--- src/rtl/deserializer_8b_32b.sv ---
// rtl/deserializer_8b_32b.sv - byte-to-word deserializer with idle-byte sync FSM
module deserializer_8b_32b #(
  parameter logic [7:0] IDLE_BYTE  = 8'hBC,
  parameter int         SYNC_COUNT = 4,
  parameter int         LOSS_COUNT = 2
) (
  input  logic        clk_4f,
  input  logic        reset,
  input  logic [7:0]  data_in,
  input  logic        valid_in,
  output logic [31:0] data_out,
  output logic        valid_out,
  output logic        active,
  output logic        err_partial
);

  // Counter widths sized so each counter can hold its own threshold.
  localparam int IW = $clog2(SYNC_COUNT + 1);
  localparam int BW = $clog2(LOSS_COUNT + 1);

  localparam logic [IW-1:0] IDLE_LAST = IW'(SYNC_COUNT - 1);
  localparam logic [IW-1:0] IDLE_MAX  = IW'(SYNC_COUNT);
  localparam logic [BW-1:0] BAD_LAST  = BW'(LOSS_COUNT - 1);

  localparam logic [0:0] ST_SEARCH = 1'b0;
  localparam logic [0:0] ST_SYNC   = 1'b1;

  logic [0:0]    state_q,       state_d;
  logic [IW-1:0] idle_cnt_q,    idle_cnt_d;
  logic [BW-1:0] bad_cnt_q,     bad_cnt_d;
  logic [1:0]    byte_cnt_q,    byte_cnt_d;
  logic [31:0]   word_buf_q,    word_buf_d;
  logic [31:0]   data_out_q,    data_out_d;
  logic          valid_out_q,   valid_out_d;
  logic          err_partial_q, err_partial_d;

  logic          is_idle;
  logic          is_bad;

  // Classify the incoming byte: idle fill, payload, or corrupted non-idle.
  always_comb begin
    is_idle = 1'b0;
    is_bad  = 1'b0;
    if (!valid_in) begin
      is_idle = (data_in == IDLE_BYTE);
      is_bad  = (data_in != IDLE_BYTE);
    end
  end

  // Next-state logic: sync search, word assembly, truncation and loss detection.
  always_comb begin
    state_d       = state_q;
    idle_cnt_d    = idle_cnt_q;
    bad_cnt_d     = bad_cnt_q;
    byte_cnt_d    = byte_cnt_q;
    word_buf_d    = word_buf_q;
    data_out_d    = data_out_q;
    valid_out_d   = 1'b0;
    err_partial_d = 1'b0;

    if (state_q == ST_SEARCH) begin
      // Payload bytes are ignored here; only a run of idles re-aligns the link.
      if (is_idle) begin
        if (idle_cnt_q >= IDLE_LAST) begin
          state_d    = ST_SYNC;
          idle_cnt_d = IDLE_MAX;
          byte_cnt_d = 2'd0;
          bad_cnt_d  = '0;
        end else begin
          idle_cnt_d = idle_cnt_q + IW'(1);
        end
      end else begin
        idle_cnt_d = '0;
      end
    end else begin
      if (valid_in) begin
        // MSB byte first: byte 0 lands in [31:24].
        case (byte_cnt_q)
          2'd0:    word_buf_d[31:24] = data_in;
          2'd1:    word_buf_d[23:16] = data_in;
          2'd2:    word_buf_d[15:8]  = data_in;
          default: word_buf_d[7:0]   = data_in;
        endcase
        if (byte_cnt_q == 2'd3) begin
          // Bypass the buffer for the last byte so the word leaves on this edge.
          data_out_d  = {word_buf_q[31:8], data_in};
          valid_out_d = 1'b1;
        end
        byte_cnt_d = byte_cnt_q + 2'd1;
        bad_cnt_d  = '0;
      end else begin
        // Any gap inside a word truncates it; data_out keeps the last good word.
        if (byte_cnt_q != 2'd0) begin
          byte_cnt_d    = 2'd0;
          err_partial_d = 1'b1;
        end
        if (is_idle) begin
          bad_cnt_d = '0;
        end else if (is_bad) begin
          if (bad_cnt_q >= BAD_LAST) begin
            state_d    = ST_SEARCH;
            idle_cnt_d = '0;
            bad_cnt_d  = '0;
          end else begin
            bad_cnt_d = bad_cnt_q + BW'(1);
          end
        end
      end
    end
  end

  // State and output registers; reset wins over every other event on the edge.
  always_ff @(posedge clk_4f) begin
    if (reset) begin
      state_q       <= ST_SEARCH;
      idle_cnt_q    <= '0;
      bad_cnt_q     <= '0;
      byte_cnt_q    <= 2'd0;
      word_buf_q    <= 32'd0;
      data_out_q    <= 32'd0;
      valid_out_q   <= 1'b0;
      err_partial_q <= 1'b0;
    end else begin
      state_q       <= state_d;
      idle_cnt_q    <= idle_cnt_d;
      bad_cnt_q     <= bad_cnt_d;
      byte_cnt_q    <= byte_cnt_d;
      word_buf_q    <= word_buf_d;
      data_out_q    <= data_out_d;
      valid_out_q   <= valid_out_d;
      err_partial_q <= err_partial_d;
    end
  end

  assign data_out    = data_out_q;
  assign valid_out   = valid_out_q;
  assign active      = (state_q == ST_SYNC);
  assign err_partial = err_partial_q;

endmodule

--- config.mk ---
export PLATFORM = ihp-sg13g2
export DESIGN_NAME = deserializer_8b_32b
export DESIGN_NICKNAME = d
export VERILOG_FILES = /design/src/rtl/deserializer_8b_32b.sv
export SDC_FILE = /design/constraint.sdc
export NUM_CORES = 1
export LEC_CHECK = 0
export BUFFER_PORTS_ARGS = -buffer_cell sg13g2_buf_2
export CORE_MARGIN = 22
export CORE_UTILIZATION = 45
export DETAILED_ROUTE_END_ITERATION = 10
export GPL_TIMING_DRIVEN = 0
export PLACE_DENSITY = 0.67
export SETUP_SLACK_MARGIN = 0.15
export SLEW_MARGIN = 15
export SYNTH_ARGS = -nofsm -noshare
export SYNTH_HDL_FRONTEND = slang
export SYNTH_SLANG_ARGS = --single-unit
--- constraint.sdc ---
create_clock -name clk_4f -period 3.45 [get_ports clk_4f]
set_clock_uncertainty 0.2 [all_clocks]
set_input_delay 0.1725 -clock clk_4f [delete_from_list [all_inputs] [get_ports clk_4f]]
set_output_delay 0.1725 -clock clk_4f [all_outputs]
set_load 0.005 [all_outputs]
==> results of run 1 <==
path summary, 6_finish.rpt:
kind	end	slack, ps	cells after the start
worst min register to register	data_out[7]	100	2
worst max register to register	data_out[16]	1970	6
worst min-delay path	data_out[7]	100	2
worst max-delay path	data_out[16]	1750	9
layer usage:
layer	wire (um)	up-vias	GRT usage, %	share of wire [%]
Metal1	-	1322	-	-
Metal2	5481	1049	15.99	54
Metal3	4292	61	9.480	42
Metal4	404	0	0	4.0
Metal5	0	-	0	0
state kept, by name, summed over array words and instances, names as in the netlist:
| signal | count |
|---|---|
| idle_cnt_q | 3 |
| err_partial | 1 |
| active | 1 |
| byte_cnt_q | 2 |
| data_out | 32 |
| bad_cnt_q | 1 |
| valid_out | 1 |
| word_buf_q | 24 |
cells by family after synthesis:
kind of cell / Yosys count
buffers and inverters: 21
flip-flops: 65
other: 1
AND/OR/NAND/NOR: 150
AO/OA/AOI/OAI: 71
cell type report:
type                       instances  area (sq um)  share of cell area [%]
buffer                            18         219.5                   3.198
clock inverter                    15         81.65                   1.189
multi-input combinational        221          1823                   26.56
tie                               65         471.7                   6.871
timing repair buffer              70         676.8                   9.857
clock buffer                      17         391.9                   5.708
inverter                           3         16.33                  0.2378
sequential                        65          3184                   46.38
cell usage in the layout, fill, tap and decap left out, drive strengths merged:
cell / count
nor3: 1
or4: 1
o21ai: 7
nand3b: 1
or2: 3
nor2b: 2
a21oi: 64
and2: 4
dlygate4sd3: 10
nor2: 9
nand3: 2
dfrbpq: 65
nand2: 115
inv: 18
or3: 1
tiehi: 65
nor4: 4
nand4: 1
nand2b: 6
buf: 95
worst max-delay path: stages:
cell,delay (ps)
dlygate4sd3_1,360
buf_8,80
buf_1,150
nand3_1,210
nor2_2,240
buf_8,130
buf_1,170
nand2_1,90
a21oi_1,90
timing repair:
action / CTS / global route
setup buffers: 0 / 0
hold endpoints to repair: 38 / 0
hold buffers: 10 / 0
per-stage QoR:
stage / cell area, sq um / hold slack [ps] / std cells
2_1_floorplan: 5715 / 73.13 / 372
3_3_place_gp: 6105 / 86.39 / 415
3_5_place_dp: 6229 / 84.70 / 432
4_1_cts: 6866 / 93.46 / 474
5_1_grt: 6866 / 96.88 / 474
6_report: 6866 / 95.24 / 474
power by group:
| part | total (W) | internal, W | switching (W) |
|---|---|---|---|
| Clock | 0.000587 | 0.000362 | 0.000225 |
| Sequential | 0.00102 | 0.00102 | 0.00000000830 |
| Combinational | 0.0000389 | 0.0000130 | 0.0000258 |
==> summary.md, run 1 <==
| Metric | Value |
|---|---|
| CP startpoint kind | `primary input` |
| Final ANT Viol Nets | `0` |
| Leakage | `313.5 nW` |
| Vias in the first global route | `2469` |
| Synth Area per Inst | `17.05 sq um` |
| CP Launch Point | `valid_in` |
| Register area share after synthesis | `60.64%` |
| DR vias/cell | `5.131` |
| Final-report max-slew violation count | `0` |
| Port Buffers | `43` |
| Drt total wl | `10180 um` |
| Detailed Place HPWL | `7670 um` |
| First-pass GRT wire length | `15720 um` |
| Row cnt | `28` |
| Final GP Congestion | `0.5001` |
| Syn. warnings | `1` |
| Max cap viols | `0` |
| GRT overflow | `0` |
| Die area | `23110 sq um` |
| Area fraction in compound gates after synthesis | `12.27%` |
| Multiplexer share of the synthesized area | `0%` |
| Initial DRC count | `93` |
| PD cells | `239.5 nW/um^2` |
| Num CTS Buffers | `17` |
| CP Max Fanout | `8` |
| Unique masters post-synth | `24` |
| Count of final setup violators | `0` |
| Die width | `152.0 um` |
| Total design power | `0.001644 W` |
| NumNets Final | `472` |
| Synth cell count leaders | `nand2_1, dfrbpq_1, a21oi_1, buf_1, o21ai_1` |
| Most common cell in the netlist | `nand2_1` |
| Post-synth top flop | `dfrbpq_1` |
| Wire per inst | `21.47 um` |
| Clock latency on the worst-skew pair | `330 ps` |
| N_diodes | `0` |
| DRT Pass-1 Iters | `4` |
| Status | `finished, violations left` |
| Synth-to-Final Area Change | `30.75%` |
| Tmin final | `1699 ps` |
| Hold_sp | `data_out[7]` |
| Data arrival, critical path | `1690 ps` |
| Worst Tran Pin Value | `335.0 ps` |
| R2r startpoint | `byte_cnt_q[0]` |
| Simple-gate share of the synthesized area | `22.46%` |
| RSZ-0062 raised after global routing | `no` |
| Yosys top cell area share | `60.64%` |
| Largest net degree at the start of global routing | `17` |
| Starting density of the core | `46.14%` |
| Top cells by area, synth | `dfrbpq_1, nand2_1, a21oi_1` |
| Worst-path clk slew | `30 ps` |
| Final WS setup | `1751 ps` |
| Xor-xnor portion of the synthesized cell area | `0%` |
| Max Root-Sink Buffers | `2` |
| Largest family of logic cells by synthesized area | `simple AND/OR/NAND/NOR gates` |
| Final Cycle Share | `49.25%` |
| Final core occ | `60.33%` |
| Io pins | `46` |
| Mapped Area | `5251 sq um` |
| Num tapcells | `0` |
| Synth area leader | `dfrbpq_1` |
| All-Layer GR Usage | `6.171%` |
| Initial antenna violation count | `0` |
| # DRC | `0` |
| Peak supply drop | `6797 uV` |
| Place WS | `1825 ps` |
| Flops & latches, synth | `65` |
| Share of cells above drive strength 1 | `15.19%` |
| H-Tree Depth | `4` |
| Die Ht | `152.0 um` |
| Final Hold Viols | `0` |
| CTS sink cnt | `65` |
| Fmax | `588.5 MHz` |
| Clk root buf | `buf_4` |
| Core ar. | `11380 sq um` |
| Relative slew slack | `86.64%` |
| Gate Count Post-Synth | `308` |
| Worst path required time | `3440 ps` |
| Failing checks | `max-fanout violations` |
| Fill count | `625` |
| Setup TNS | `0 ps` |
| Setup CP Type | `primary input to flop` |
| Max-fanout violation count | `1` |
| Vias | `2432` |
| Hold Crit Class | `flop to flop` |
| Crit end category | `flop` |
| CTS tree | `done` |
| Quantity of gates resized following cts | `0` |
Note: power is estimated with default switching activity, not from simulation.
==> run 2, diff against run 1 <==
Clock period 3.45 ns to 1.6 ns, I/O delays scaled along.
==> summary.md, run 2 (synthesis gave the netlist of run 1 again) <==
| Metric | Value |
|---|---|
| Num tapcells | `0 (unchanged)` |
| Worst Tran Pin Value | `353.1 ps (+18.09 ps)` |
| # DRC | `0 (unchanged)` |
| Placed insts | `432 (unchanged)` |
| Die Ht | `152.0 um (unchanged)` |
| Drt total wl | `10340 um (+1.6%)` |
| Count of final setup violators | `0 (unchanged)` |
| Relative slew slack | `85.92% (-0.72 points)` |
| Synth-to-Final Area Change | `33.21%` |
| Num CTS Buffers | `17 (unchanged)` |
| Share of cells above drive strength 1 | `16.18% (+0.99 points)` |
| Failing checks | `max-fanout violations` |
| Largest net degree at the start of global routing | `17 (unchanged)` |
| Critical path, cell by cell | `nand3_1 -> nor2_2 -> buf_8 -> buf_8 -> buf_1 -> nand2_1 -> a21oi_1` |
| Data arrival, critical path | `1360 ps (-330 ps)` |
| Initial antenna violation count | `0 (unchanged)` |
| DRT Pass-1 Iters | `4 (unchanged)` |
| Worst-path clk slew | `30 ps (about the same)` |
| Fmax | `737.9 MHz` |
| Clock latency on the worst-skew pair | `330 ps (about the same)` |
| Final Hold Viols | `0 (unchanged)` |
| Final-report max-slew violation count | `0 (unchanged)` |
| Final core occ | `61.46% (+1.1 points)` |
| Wire per inst | `21.46 um (about the same)` |
| Io pins | `46 (unchanged)` |
| Commonest non-fill, non-tap cell in the layout | `nand2_1` |
| Most frequent cells in the layout | `nand2_1, tiehi, a21oi_1, dfrbpq_1, buf_2` |
| Worst path max stage delay | `230 ps (-130 ps)` |
| Final GP Congestion | `0.5001 (unchanged)` |
| Peak supply drop | `14670 uV (+120%)` |
| Crit end category | `flop` |
| RSZ-0062 raised after global routing | `no` |
| CP Max Fanout | `8 (unchanged)` |
| All-Layer GR Usage | `6.269% (+0.098 points)` |
| Post-route cell area | `6995 sq um (+1.9%)` |
| GRT overflow | `0 (unchanged)` |
| CTS tree | `done` |
| Vias in the first global route | `2496 (+1.1%)` |
| NumNets Final | `480 (+1.7%)` |
| Final ANT Viol Nets | `0 (unchanged)` |
| Die area | `23110 sq um (unchanged)` |
| Slowest CP cell | `dfrbpq_1` |
| PD cells | `508.3 nW/um^2 (+110%)` |
| Initial DRC count | `122 (+31%)` |
| Port Buffers | `43 (unchanged)` |
| Crit-path most repeated cell | `buf_8` |
| Final Cycle Share | `84.70%` |
| Max cap viols | `0 (unchanged)` |
| Die width | `152.0 um (unchanged)` |
| Leakage | `309.4 nW (-1.3%)` |
| Row cnt | `28 (unchanged)` |
| Core ar. | `11380 sq um (unchanged)` |
| Clk root buf | `buf_4` |
| Starting density of the core | `46.14% (unchanged)` |
| Setup CP Type | `flop to flop` |
| Setup TNS | `0 ps (unchanged)` |
| Non-filler cells in the finished layout | `482 (+1.7%)` |
| Dpl cell area | `6229 sq um (unchanged)` |
| H-Tree Depth | `4 (unchanged)` |
| Max Root-Sink Buffers | `2 (unchanged)` |
| First-pass GRT wire length | `15990 um (+1.7%)` |
| DR vias/cell | `5.102 (-0.57%)` |
| Hold Crit Class | `primary input to flop` |
| CP startpoint kind | `flop` |
| N_diodes | `0 (unchanged)` |
| Max reg flops | `32 (unchanged)` |
| Status | `finished, violations left` |
| Max-fanout violation count | `1 (unchanged)` |
| CTS sink cnt | `65 (unchanged)` |
| Tmin final | `1355 ps` |
| Vias | `2459 (+1.1%)` |
| Fill count | `612 (-2.1%)` |
| Detailed Place HPWL | `7670 um (unchanged)` |
| Worst path required time | `1600 ps (-1840 ps)` |
## run 2: cell types whose count changed in the layout (fill, tap and decap cells not counted)
cell,delta
buf_2,+4
buf_8,+1
dlygate4sd3_1,+5
buf_1,-2
dfrbpq_2,+1
dfrbpq_1,-1
## run 2: path summary, 6_finish.rpt
check	end	cells past startpoint	start	slack (ps)
max	data_out[8]	7	active	240
min	word_buf_q[16]	6	valid_in	20
max reg2reg	data_out[8]	7	active	240
min reg2reg	data_out[30]	2	word_buf_q[30]	100
## run 2: cell type report
class                           instances  area [sq um]  share of cell area (%)
Inverter                                3         16.33                  0.2335
Multi-Input combinational cell        221          1823                   26.07
Clock buffer                           17         391.9                   5.603
Tie cell                               65         471.7                   6.744
Clock inverter                         15         81.65                   1.167
Sequential cell                        65          3186                   45.55
Buffer                                 18         219.5                   3.139
Timing Repair Buffer                   78         803.8                   11.49
## run 2: per-layer routing
metal / up-vias / routed length [um] / track usage, % / share of wire, %
Metal4: 0 / 288 / 0 / 2.8
Metal2: 1063 / 5675 / 16.33 / 55
Metal5: - / 0 / 0 / 0
Metal1: 1337 / - / - / -
Metal3: 59 / 4378 / 9.570 / 42
## run 2: power by group
part | total [W] | internal (W) | switching [W]
registers | 0.00220 | 0.00220 | 0.0000000188
logic | 0.0000881 | 0.0000319 | 0.0000562
clock network | 0.00127 | 0.000781 | 0.000490
total | 0.00356 | 0.00301 | 0.000546
## run 2: worst max-delay path, delay by kind of cell, from the launching register on
| kind | cells | cell delay (ps) |
|---|---|---|
| AO/OA/AOI/OAI | 1 | 70 |
| flip-flops | 1 | 230 |
| buffers and inverters | 3 | 330 |
| AND/OR/NAND/NOR | 3 | 400 |
## run 2: what timing repair did
| action | in CTS | in global routing |
|---|---|---|
| setup buffers | 2 | 1 |
| endpoints found under the hold margin | 41 | 0 |
| pin swaps | 1 | 1 |
| setup endpoints to repair | 16 | 25 |
| gates resized for setup | 0 | 5 |
| hold buffers | 15 | 0 |
## run 2: stage by stage
step                      setup slack, ps  hold WS (ps)  power (W)
after detailed placement            67.20         59.98   0.002285
after global routing                155.1         34.60   0.003655
after CTS                           195.3         3.349   0.003576
final                               244.9         16.60   0.003556
after floorplan                     490.5        -14.24   0.002253
after global placement              334.2         86.39   0.002280
==> run 3, diff against run 2 <==
Settings changed: PLACE_DENSITY 0.67 to 0.7.
Clock period 1.6 ns to 1.1 ns, I/O delays scaled along.
==> summary.md, run 3 (synthesis gave the netlist of run 1 again) <==
| Metric | Value |
|---|---|
| Peak supply drop | `8763 uV (-40%)` |
| Final GP Congestion | `0.5036 (+0.70%)` |
| H-Tree Depth | `4 (unchanged)` |
| Share of cells above drive strength 1 | `44.10% (+28 points)` |
| Leakage | `273.5 nW (-12%)` |
| Metal3 wire length | `4604 um (+5.2%)` |
| Crit end category | `flop` |
| Largest net degree at the start of global routing | `17 (unchanged)` |
| Total design power | `0.005133 W (+44%)` |
| Worst path required time | `1100 ps (-500 ps)` |
| Max Root-Sink Buffers | `2 (unchanged)` |
| Hold Crit Depth | `2 (-4)` |
| Failing checks | `negative hold slack, max-fanout violations, negative setup slack` |
| Setup CP Type | `flop to flop` |
| Wire per inst | `23.45 um (+9.3%)` |
| N_diodes | `0 (unchanged)` |
| Synth-to-Final Area Change | `50.52%` |
| Post-route cell area | `7904 sq um (+13%)` |
| Row cnt | `28 (unchanged)` |
| Placed insts | `432 (unchanged)` |
| Detailed Place HPWL | `7947 um (+3.6%)` |
| Die Ht | `152.0 um (unchanged)` |
| Io pins | `46 (unchanged)` |
| Final-report max-slew violation count | `0 (unchanged)` |
| Data arrival, critical path | `1180 ps (-180 ps)` |
| Most frequent cells in the layout | `nand2_2, tiehi, dfrbpq_1` |
| Initial antenna violation count | `0 (unchanged)` |
| CTS tree | `done` |
| Max-fanout violation count | `1 (unchanged)` |
| Routed wl Metal4 | `398 um (+38%)` |
| Clk root buf | `buf_4` |
| Worst Tran Pin Value | `338.0 ps (-15.13 ps)` |
| CTS sink cnt | `65 (unchanged)` |
| Count of final setup violators | `54 (+54)` |
| All-Layer GR Usage | `6.696% (+0.43 points)` |
| Vias | `2511 (+2.1%)` |
| Worst-path clk slew | `30 ps (about the same)` |
| Final ANT Viol Nets | `0 (unchanged)` |
| DR vias/cell | `5.199 (+1.9%)` |
| Metal2 wire length | `6322 um (+11%)` |
| Final Hold Viols | `41 (+41)` |
| First-pass GRT wire length | `17060 um (+6.7%)` |
| Relative slew slack | `86.52% (+0.60 points)` |
| Die area | `23110 sq um (unchanged)` |
| Die width | `152.0 um (unchanged)` |
| Dpl cell area | `6390 sq um (+2.6%)` |
| Tmin final | `1174 ps (-181.6 ps)` |
| Starting density of the core | `46.14% (unchanged)` |
| Non-filler cells in the finished layout | `483 (+0.21%)` |
| Commonest non-fill, non-tap cell in the layout | `nand2_2` |
| Max reg flops | `32 (unchanged)` |
| Port Buffers | `43 (unchanged)` |
| Hold Crit Class | `primary input to flop` |
| GRT overflow | `0 (unchanged)` |
| Num tapcells | `0 (unchanged)` |
| Worst reg-to-reg path cell count | `8 (+1)` |
| Drt total wl | `11320 um (+9.5%)` |
| Status | `finished, violations left` |
| # DRC | `0 (unchanged)` |
| Core ar. | `11380 sq um (unchanged)` |
| DRT Pass-1 Iters | `4 (unchanged)` |
| Num CTS Buffers | `17 (unchanged)` |
| Vias in the first global route | `2569 (+2.9%)` |
| RSZ-0062 raised after global routing | `yes` |
| Final Cycle Share | `106.7% (+22 points)` |
| CP startpoint kind | `flop` |
| Clock latency on the worst-skew pair | `330 ps (about the same)` |
| Setup TNS | `-2206 ps (-2206 ps)` |
| Max cap viols | `0 (unchanged)` |
| NumNets Final | `481 (+0.21%)` |
| Fmax | `852.2 MHz (+15%)` |
| PD cells | `649.5 nW/um^2 (+28%)` |
| Initial DRC count | `164 (+34%)` |
| CP Max Fanout | `8 (unchanged)` |
| Hold WS | `-286.1 ps (-302.7 ps)` |
| Final WS setup | `-73.50 ps (-318.4 ps)` |
run 3: cell count changes in the layout (fill, tap and decap cells not counted), moves of 11 or more:
cell / previous run / this run
nand2_2: 0 / 73
a21oi_1: 64 / 27
a21oi_2: 0 / 37
buf_16: 0 / 11
nand2_1: 115 / 42
dlygate4sd3_1: 15 / 0
run 3: critical path, stage by stage (launching register included):
cell	delay, ps
dfrbpq_2	190
nand3_1	130
buf_1	100
nor2_2	60
buf_8	100
buf_8	80
buf_16	70
nand2_2	50
a21oi_2	60
run 3: stage by stage:
stage | setup slack [ps] | utilization (%)
5_1_grt | -131.3 | 69.45
3_5_place_dp | -406.4 | 56.15
3_3_place_gp | -142.1 | 55.07
4_1_cts | -55.73 | 67.20
2_1_floorplan | 18.45 | -
6_report | -73.50 | 69.45
run 3: report_power, final:
part           internal (W)  switching [W]
combinational     0.0000223      0.0000920
clock               0.00113       0.000688
sequential          0.00320   0.0000000280
total               0.00435       0.000780
run 3: area by class of cell:
class | count | area (sq um)
Clock inverter | 15 | 81.65
Tie cell | 65 | 471.7
Sequential cell | 65 | 3188
Buffer | 18 | 404.6
Timing Repair Buffer | 79 | 1016
Clock buffer | 17 | 391.9
Fill cell | 546 | 3476
Inverter | 3 | 18.14
Multi-Input combinational cell | 221 | 2332
run 3: timing repair:
item / 4_1_cts / 5_1_grt
setup buffers: 17 / 2
endpoints found under the hold margin: 43 / 41
pin swaps: 30 / 10
setup endpoints to repair: 61 / 65
gates resized for setup: 96 / 43
run 3: per-layer routing:
| layer | global-route usage [%] | share of wire [%] |
|---|---|---|
| Metal5 | 0 | 0 |
| Metal3 | 10.15 | 41 |
| Metal4 | 0.07888 | 3.5 |
| Metal2 | 17.45 | 56 |
run 3: worst paths after layout:
kind                 start            to  slack (ps)
max          byte_cnt_q[0]  data_out[12]         -70
min                  reset  data_out[18]        -290
max reg2reg  byte_cnt_q[0]  data_out[12]         -70
min reg2reg   data_out[16]  data_out[16]         100
